<file path="src/rtl/xor_lfsr_scrambler.sv">
`default_nettype none
// +----------------------------------------------------------------------------+
// | xor_lfsr_scrambler: registered additive scrambler/descrambler; each word   |
// | is XORed with W keystream bits from a Fibonacci LFSR. Optional feature     |
// | macro XOR_SCR_BYPASS_EN adds a bypass input.            Revision 1.0       |
// +----------------------------------------------------------------------------+
module xor_lfsr_scrambler #(
  parameter int unsigned  W    = 8,
  parameter int unsigned  N    = 7,
  parameter logic [N-1:0] POLY = N'(7'h60),
  parameter logic [N-1:0] SEED = N'(7'h7F)
) (
  input  logic         clk,
  input  logic         nrst,
  input  logic         i_valid,
  output logic         i_ready,
  input  logic [W-1:0] i_data,
  input  logic         seed_load,
  input  logic [N-1:0] seed,
`ifdef XOR_SCR_BYPASS_EN
  input  logic         bypass,
`endif
  output logic         q_valid,
  input  logic         q_ready,
  output logic [W-1:0] q
);

  logic [N-1:0] lfsr_q, lfsr_d;
  logic [W-1:0] q_q, q_d;
  logic         q_valid_q, q_valid_d;

  logic [W-1:0] ks;
  logic [N-1:0] lfsr_adv;
  logic [N-1:0] seed_safe;
  logic         accept;
  logic         byp;

`ifdef XOR_SCR_BYPASS_EN
  assign byp = bypass;
`else
  assign byp = 1'b0;
`endif

  assign i_ready   = ~q_valid_q | q_ready;
  assign accept    = i_valid & i_ready;
  // An all-zero state would lock the LFSR, so a zero seed is promoted to 1.
  assign seed_safe = (seed == '0) ? N'(1) : seed;

  // W LFSR steps unrolled; keystream bit k is the feedback bit of step k.
  always_comb begin
    logic [N-1:0] s;
    logic         f;
    s  = lfsr_q;
    ks = '0;
    for (int k = 0; k < int'(W); k++) begin
      f     = ^(s & POLY);
      ks[k] = f;
      s     = {s[N-2:0], f};
    end
    lfsr_adv = s;
  end

  always_comb begin
    lfsr_d    = lfsr_q;
    q_d       = q_q;
    q_valid_d = q_valid_q;
    if (accept) begin
      q_valid_d = 1'b1;
      if (byp) begin
        q_d = i_data;
      end else begin
        q_d    = i_data ^ ks;
        lfsr_d = lfsr_adv;
      end
    end else if (q_ready) begin
      q_valid_d = 1'b0;
    end
    // The accepted word above already used the old state; the load wins.
    if (seed_load) begin
      lfsr_d = seed_safe;
    end
  end

  always_ff @(posedge clk) begin
    if (!nrst) begin
      lfsr_q    <= SEED;
      q_q       <= '0;
      q_valid_q <= 1'b0;
    end else begin
      lfsr_q    <= lfsr_d;
      q_q       <= q_d;
      q_valid_q <= q_valid_d;
    end
  end

  assign q       = q_q;
  assign q_valid = q_valid_q;

endmodule
`default_nettype wire

</file>
<file path="config.mk">
export PLATFORM = asap7
export DESIGN_NAME = xor_lfsr_scrambler
export DESIGN_NICKNAME = d
export VERILOG_FILES = /design/src/rtl/xor_lfsr_scrambler.sv
export SDC_FILE = /design/constraint.sdc
export NUM_CORES = 1
export LEC_CHECK = 0
export BUFFER_PORTS_ARGS = -buffer_cell BUFx2_ASAP7_75t_R
export CORE_ASPECT_RATIO = 1.5
export CORE_MARGIN = 1
export CORE_UTILIZATION = 47
export CORNER = TC
export DETAILED_ROUTE_END_ITERATION = 8
export GPL_TIMING_DRIVEN = 0
export HOLD_SLACK_MARGIN = 6.0
export PLACE_DENSITY = 0.86
export SLEW_MARGIN = 25
export SYNTH_ARGS = -nofsm -noshare
export SYNTH_HDL_FRONTEND = slang
export SYNTH_SLANG_ARGS = --single-unit
</file>
<file path="constraint.sdc">
# times in ps, capacitances in fF
create_clock -name clk -period 190 [get_ports clk]
set_input_delay 38 -clock clk [delete_from_list [all_inputs] [get_ports clk]]
set_output_delay 38 -clock clk [all_outputs]
set_load 5 [all_outputs]
</file>
==> results of run 1 <==
-- layout by cell type, fill, tap and decap left out --
cell,instances
NOR2x1,2
OR3x1,5
BUFx6f,4
AO221x1,1
OR2x6,2
INVx1,17
OR2x2,3
AND3x1,2
DFFHQNx1,16
OR4x1,1
OA211x2,11
AOI21x1,2
BUFx3,13
AO21x1,8
NAND2x1,13
BUFx2,30
OAI21x1,1
AND4x2,1
OA21x2,1
XOR2x2,2
XNOR2x2,11
XNOR2x1,2
-- tightest hold or removal path, delay by kind of cell --
kind / cells / cell delay, ps
AOI/OAI and AO/OA: 1 / 9
buffers and inverters: 2 / 27
-- stage by stage --
step	total power, uW	cells	hold WS (ps)
after floorplan	202	106	43.1
after global placement	220	182	65.6
after detailed placement	221	182	66.4
after CTS	267	189	14.9
after global routing	281	196	14.5
final	272	196	15.8
-- sequential cells by signal, summed over array words and instances, names as in the netlist --
register / cells
lfsr_q: 7
q: 8
q_valid: 1
-- cell families (layout without fill, tap and decap cells) --
group                  Yosys count  in the layout  share of synthesized area [%]
AND/OR/NAND/NOR                 29             29                           19.7
AO/OA/AOI/OAI                   24             24                           18.8
buffers and inverters           22             64                           9.68
flip-flops                      16             16                           34.0
XOR/XNOR                        15             15                           17.8
-- what timing repair did --
item	4_1_cts	5_1_grt
gates resized for setup	4	2
pin swaps	6	10
setup endpoints to repair	12	17
hold endpoints to repair	0	0
cloned	1	0
setup buffers	4	7
-- Yosys cell counts (all sizes together) --
cell    count  area (sq um)
OR4         1         0.102
NAND2      13          1.14
OR3         5         0.437
OAI21       1         0.117
OA211      11          1.28
INV        17         0.744
NOR2        2         0.175
XOR2        2         0.321
DFFHQN     16          4.67
AO221       1         0.146
XNOR2      13          2.11
AOI21       2         0.233
OR2         5         0.554
AO21        8         0.700
OA21        1         0.102
BUF         5         0.583
AND3        2         0.175
AND4        1         0.117
-- per-layer routing --
layer,part of all wire (%),global-route usage [%],vias to the layer above
M6,0,0,0
M1,-,-,425
M4,8.8,1.67,18
M5,7.9,4.67,0
M2,36,9.82,502
M3,47,10.9,54
M7,0,0,-
-- worst min path at each step --
stage                       start  endpoint  slack [ps]
after detailed placement  i_valid   q_valid          66
after global routing      i_valid   q_valid          15
after floorplan           i_valid   q_valid          43
after global placement    i_valid   q_valid          66
after CTS                 i_valid   q_valid          15
final                     i_valid   q_valid          16
-- area by class of cell --
type,count,area [sq um]
multi-input cells,68,7.77
clock buffers,3,0.219
repair buffers,40,3.18
inverters,17,0.744
well taps,48,1.40
fillers,141,9.86
plain buffers,4,0.510
flip-flops and latches,16,4.67
-- report_power, final --
part | internal [uW] | switching [uW]
logic | 61.2 | 45.8
registers | 111 | 8.45
clock network | 16.4 | 29.1
==> summary.md, run 1 <==
| Metric | Value |
|---|---|
| Status | finished with violations |
| Violated checks | setup timing |
| Critical Path Sink | lfsr_q[5] |
| Worst Reg-to-Reg Cells | 6 |
| Measured slew at the worst slew-check pin | 58.9 ps |
| Final WL | ~240 um |
| Share of cells above drive strength 1 | roughly 53% |
| Area Overhead vs Synth | 34.9% |
| Diodes inserted | 0 |
| DRC | 0 |
| Io pins | 30 |
| Arrival time at the worst endpoint | between 200 and 300 ps |
| Worst endpoint required time | between 200 and 250 ps |
| Mapped Nets | 126 |
| Chip width | approximately 6.4 um |
| Setup_tns | -98.6 ps |
| Clock Skews | about 3.0 ps |
| Maximum clock rate | between 4 and 5 GHz |
| Via/cell ratio | roughly 5.1 |
| Crit path from | q_valid |
| Period utilization | 110% |
| Total CTS buffers | 3 |
| Clock Tree Root | BUFx2 |
| Routed vias | between 900 and 1k |
| Post-route design area | approximately 18 sq um |
| M2 wire length | approximately 85 um |
| Rel. slew slack | between 80% and 90% |
| Setup CP Type | reg2reg |
| GRT Util Overall | 5.54% |
| Critical path's largest stage delay | between 50 and 60 ps |
| Clock latency on the worst-skew pair | between 40 and 50 ps |
| Max-slew violation count | 0 |
| Mapped Area | approximately 14 sq um |
| # nets final | 170 |
| Distinct cell type count after synthesis | 22 |
| Place WS | -10.8 ps |
| Sequential share of the synthesized area | between 30% and 40% |
| R2r endpoint | lfsr_q[5] |
| Critical R2R Launch | q_valid |
| VDD IR-drop max | a little under 5 mV |
| Leak pwr | roughly 0.015 uW |
| Critical path fanouts, max | 5 |
| Hold_buf cts | 0 |
| Yosys warnings | 1 |
| Clock-pin slew on the worst setup and hold paths | roughly 27 ps |
| First-pass GRT wire length | around 390 um |
| FF+latch count, synth | 16 |
| Largest net degree at the start of global routing | 11 |
| Die footprint | about 55 sq um |
| Post-Syn Instances | ~110 |
| Crit path cell chain | BUFx3, OA21x2, BUFx6f, NAND2x1, OA211x2, OR2x6 |
| Post-route minimum period | ~210 ps |
| Gp weighted congestion | a little under 0.5 |
| Final WS setup | -19.6 ps |
| Post-route ant nets | 0 |
| Clock sinks | 16 |
| Syn_area_per_cell | 0.129 sq um |
| CORE AREA | 28.3 sq um |
| HP Class | in2reg |
| Crit. End Element | register |
| Flop2flop setup slack | -20 ps |
| Detailed Routing Iterations Pass 1 | 2 |
| PwrDens | 14700 nW/um^2 |
| CTS max path bufs | 2 |
| Max-Cap Viols | 0 |
| DR iter-0 viols | 12 |
| Final Hold Viols | 0 |
| CP bufs+invs | 2 |
| Crit path max-delay family | compound AO/OA/AOI/OAI gates |
| CTS tree | built |
| Vias in the first global route | 969 |
| Final setup fails | 9 |
| Initial Util | around half |
| Placed Area | between 15 and 20 sq um |
| M3 wire len | around 110 um |
| Min-Delay Path Depth | 3 |
| Rows | 24 |
| WL/cell | approximately 1.2 um |
| IO Port Bufs | 28 |
| Instance count on the critical path | 6 |
| Element type at the critical path start | register |
| M4 wire len | ~21 um |
| Final core occ | about 65% |
| Die Ht | between 8 and 9 um |
| Htree depth | 1 |
| DPL Wire Length | approximately 180 um |
| RSZ-0062 raised after global routing | true |
| GRT overflow | 0 |
| CP max stage cell | DFFHQNx1 |
Power figures use the tool's default switching activity.
==> inputs of run 2 (changes only) <==
--- a/config.mk
+++ b/config.mk
@@ -14,6 +14,7 @@
 export GPL_TIMING_DRIVEN = 0
 export HOLD_SLACK_MARGIN = 6.0
 export PLACE_DENSITY = 0.86
+export REMOVE_ABC_BUFFERS = 1
 export SLEW_MARGIN = 25
 export SYNTH_ARGS = -nofsm -noshare
 export SYNTH_HDL_FRONTEND = slang
==> summary.md, run 2 (synthesis results as in run 1) <==
| Metric | Value |
|---|---|
| Dpl cells | roughly 180 |
| Measured slew at the worst slew-check pin | 59.5 ps |
| Area Overhead vs Synth | 31.6% |
| CTS tree | built |
| Initial Util | 48.4% |
| PwrDens | 15600 nW/um^2 |
| Final Power | about 280 uW |
| Diodes inserted | 0 |
| CTS max path bufs | 2 |
| Clock sinks | 16 |
| IO Port Bufs | 29 |
| Place WS | -26.8 ps |
| Post-route ant nets | 0 |
| Routed vias | 990 |
| Status | finished with violations |
| Crit. End Element | primary output |
| Final WS setup | -11.7 ps |
| Post-route minimum period | 202 ps |
| DRC | 0 |
| Total CTS buffers | 3 |
| Vias in the first global route | 1003 |
| Detailed Routing Iterations Pass 1 | 3 |
| # nets final | around 160 |
| Setup CP Type | reg2out |
| M3 wire len | between 100 and 150 um |
| Clock Skews | about 3.4 ps |
| Violated checks | setup timing |
| Most frequent cells in the layout | BUFx2 (30), INVx1 (16), DFFHQNx1 (16) |
| GRT overflow | 0 |
| Period utilization | 106% |
| RSZ-0062 raised after global routing | true |
| Final setup fails | 14 |
| Min Hold Slack | 14.2 ps |
| Clock latency on the worst-skew pair | between 40 and 50 ps |
| Clock-pin slew on the worst setup and hold paths | between 20 and 30 ps |
| Io pins | 30 |
| Gp weighted congestion | slightly below 0.5 |
| Commonest non-fill, non-tap cell in the layout | BUFx2 |
| Share of cells above drive strength 1 | between 50% and 60% |
| Post-route design area | approximately 18 sq um |
| Chip width | 6.41 um |
| Rows | 24 |
| Hold_buf cts | 0 |
| Worst endpoint required time | roughly 150 ps |
| VDD IR-drop max | ~5 mV |
| M2 wire length | 81 um |
| Die Ht | 8.61 um |
| Final std cells w/o fill | about 190 |
| WL/cell | around 1.3 um |
| M4 wire len | between 20 and 25 um |
| First-pass GRT wire length | between 400 and 500 um |
| Htree depth | 1 |
| DR iter-0 viols | 16 |
| Arrival time at the worst endpoint | between 150 and 200 ps |
| CORE AREA | ~28 sq um |
| Final Hold Viols | 0 |
| Critical path fanouts, max | 3 |
| Max-slew violation count | 0 |
| Placed Area | around 17 sq um |
| Clock Tree Root | BUFx2 |
| Via/cell ratio | between 5 and 6 |
| Max FFs per register | 8 |
| Die footprint | around 55 sq um |
| GRT Util Overall | 5.88% |
| Final WL | approximately 250 um |
| Leak pwr | 0.0144 uW |
| Largest net degree at the start of global routing | 14 |
| Rel. slew slack | 81.4% |
| Element type at the critical path start | register |
| Maximum clock rate | between 4 and 5 GHz |
| DPL Wire Length | ~190 um |
| Max-Cap Viols | 0 |
| HP Class | in2reg |
[run 2: path summary, 6_finish.rpt]
path,start,cells after the start,to,slack [ps]
worst max-delay path,q_valid,3,q_valid,-12
worst min-delay path,i_valid,3,q_valid,14
worst min register to register,q[0],2,q[0],82
worst max register to register,q_valid,5,q[1],-9
[run 2: final cells by class]
cell class,count,area [sq um]
tap,48,1.40
timing repair buffer,38,3.11
inverter,17,0.758
sequential,16,4.67
multi-input combinational,68,7.77
fill,151,10.3
clock buffer,4,0.335
[run 2: what timing repair did]
item                       4_1_cts  5_1_grt
pin swaps                        5        2
setup buffers                    8        1
gates resized for setup          8        0
setup endpoints to repair       16       16
[run 2: metrics by stage]
stage,utilization (%),setup TNS (ps)
after detailed placement,58.7,-185
after CTS,63.3,-64.7
after global placement,58.7,-145
after global routing,63.6,-165
final,63.6,-79.7
after floorplan,-,-31.3
[run 2: power breakdown]
part	switching [uW]	internal [uW]	leakage, uW	total [uW]
logic	45.6	57.4	0.0104	103
registers	8.36	111	0.00362	119
clock network	32.6	25.9	0.000341	58.5
total	86.5	194	0.0144	281
[run 2: worst max-delay path, stage by stage (launching register included)]
cell and delay, ps:
DFFHQNx1 65, BUFx3 28, INVx2 8, BUFx6f 18
[run 2: per-layer routing]
layer  global-route usage, %  share of wire, %  up-vias
M1                         -                 -      414
M2                      10.9                33      502
M3                      12.1                51       58
M4                      2.28               9.4       16
M5                      3.26               6.1        0
M6                         0                 0        0
M7                         0                 0        -
==> inputs of run 3 (changes only) <==
--- a/config.mk
+++ b/config.mk
@@ -8,12 +8,12 @@
 export BUFFER_PORTS_ARGS = -buffer_cell BUFx2_ASAP7_75t_R
 export CORE_ASPECT_RATIO = 1.5
 export CORE_MARGIN = 1
-export CORE_UTILIZATION = 47
+export CORE_UTILIZATION = 35
 export CORNER = TC
 export DETAILED_ROUTE_END_ITERATION = 8
 export GPL_TIMING_DRIVEN = 0
 export HOLD_SLACK_MARGIN = 6.0
-export PLACE_DENSITY = 0.86
+export PLACE_DENSITY = 0.7
 export REMOVE_ABC_BUFFERS = 1
 export SLEW_MARGIN = 25
 export SYNTH_ARGS = -nofsm -noshare
==> constraint.sdc (replaced) <==
# times in ps, capacitances in fF
create_clock -name clk -period 190 [get_ports clk]
set_input_delay 0 -clock clk [delete_from_list [all_inputs] [get_ports clk]]
set_output_delay 0 -clock clk [all_outputs]
set_load 5 [all_outputs]
==> summary.md, run 3 (synthesis results as in run 1) <==
| Metric | Value |
|---|---|
| Status | finished with violations |
| Violated checks | setup timing |
| Share of cells above drive strength 1 | roughly 56% |
| Maximum clock rate | 5.08 GHz |
| Critical path fanouts, max | 3 |
| Routed vias | about 1.1k |
| WL/cell | approximately 1.2 um |
| Worst endpoint required time | about 220 ps |
| First-pass GRT wire length | between 400 and 500 um |
| Area occupied by multi-input gates | ~7.8 sq um |
| Reg area | approximately 4.7 sq um |
| Rel. slew slack | approximately 82% |
| Final WS setup | -6.97 ps |
| Via/cell ratio | 4.91 |
| Commonest non-fill, non-tap cell in the layout | BUFx2 |
| Chip width | a little over 7 um |
| Total CTS buffers | 3 |
| HP Class | in2reg |
| CTS max path bufs | 2 |
| CORE AREA | approximately 38 sq um |
| Measured slew at the worst slew-check pin | about 60 ps |
| Final setup fails | 4 |
| Clock latency on the worst-skew pair | between 40 and 50 ps |
| Clock Tree Root | BUFx2 |
| Largest net degree at the start of global routing | 12 |
| VDD IR-drop max | around 5.0 mV |
| Setup_tns | -9.63 ps |
| DRC | 0 |
| # nets final | around 180 |
| GRT Util Overall | under 10% |
| Diodes inserted | 0 |
| Die footprint | approximately 69 sq um |
| Crit. End Element | register |
| Rows | 28 |
| # fillers | roughly 220 |
| Initial Util | between 30 and 40% |
| Most frequent cells in the layout | BUFx2 (48), INVx1 (17), DFFHQNx1 (16) |
| GRT overflow | 0 |
| Setup CP Type | reg2reg |
| Min Hold Slack | between 9 and 10 ps |
| Vias in the first global route | roughly 1.1k |
| # resized after CTS | 0 |
| IO Port Bufs | 29 |
| Post-route ant nets | 0 |
| Max-Cap Viols | 0 |
| PwrDens | about 14000 nW/um^2 |
| DR iter-0 viols | 6 |
| Gp weighted congestion | ~0.48 |
| Arrival time at the worst endpoint | roughly 230 ps |
| Clock Skews | around 3.2 ps |
| Placed Area | 16.9 sq um |
| Post-route design area | around 19 sq um |
| Element type at the critical path start | register |
| Clock-pin slew on the worst setup and hold paths | between 20 and 30 ps |
| Clock sinks | 16 |
| CTS tree | built |
| Htree depth | 1 |
| Final WL | approximately 270 um |
| Detailed Routing Iterations Pass 1 | 2 |
| Area Overhead vs Synth | 41.6% |
| Max-slew violation count | 0 |
| Max FFs per register | 8 |
| DPL Wire Length | between 150 and 200 um |
| Leak pwr | 0.0152 uW |
| Final Hold Viols | 0 |
| Period utilization | 104% |
| RSZ-0062 raised after global routing | true |
| Die Ht | 9.66 um |
| Io pins | 30 |
| Post-route minimum period | around 200 ps |
## run 3: stage by stage
| step | std cells | setup slack, ps | power (uW) | utilization (%) |
|---|---|---|---|---|
| 4_1_cts | 215 | -9.49 | 276 | 50.3 |
| 5_1_grt | 216 | -12.8 | 284 | 50.6 |
| 3_3_place_gp | 186 | -24.6 | 217 | 44.0 |
| 6_report | 216 | -6.97 | 276 | 50.6 |
| 3_5_place_dp | 186 | -27.3 | 218 | 44.0 |
| 2_1_floorplan | 101 | -13.3 | 197 | - |
## run 3: critical path: stages, from the launching register on
cell and delay (ps):
DFFHQNx1 68, XNOR2x1 31, XNOR2x1 31, AND4x2 39, OR3x1 17
## run 3: layout make-up
type	count	area share [%]
Inverter	17	3.83
Timing Repair Buffer	55	22.3
Multi-Input combinational cell	69	40.3
Clock buffer	3	1.13
Tap cell	56	8.41
Sequential cell	16	24.0
## run 3: power breakdown
group / internal [uW] / switching [uW] / total [uW]
combinational: 62.9 / 46.7 / 110
sequential: 111 / 8.64 / 120
clock: 16.5 / 29.7 / 46.2
## run 3: path summary, 6_finish.rpt
check | startpoint | to | slack [ps] | cells past startpoint
setup / recovery | lfsr_q[6] | q[6] | -7 | 4
hold / removal | i_data[1] | q[1] | 10 | 3
setup reg to reg | lfsr_q[6] | q[6] | -7 | 4
hold reg to reg | q[3] | q[3] | 82 | 2
## run 3: timing repair
item                                   CTS  global route
endpoints found under the hold margin   16             0
setup endpoints to repair               14             9
pin swaps                                6            11
hold buffers                            16             0
setup buffers                            9             1
gates cloned                             1             0
## run 3: per-layer routing
| layer | share of wire [%] | up-vias | global-route usage (%) | wire [um] |
|---|---|---|---|---|
| M7 | 0 | - | 0 | 0 |
| M6 | 0 | 0 | 0 | 0 |
| M5 | 6.0 | 0 | 2.70 | 16 |
| M4 | 6.7 | 16 | 1.41 | 18 |
| M3 | 51 | 56 | 11.3 | 136 |
| M2 | 36 | 537 | 8.98 | 97 |
| M1 | - | 451 | - | - |
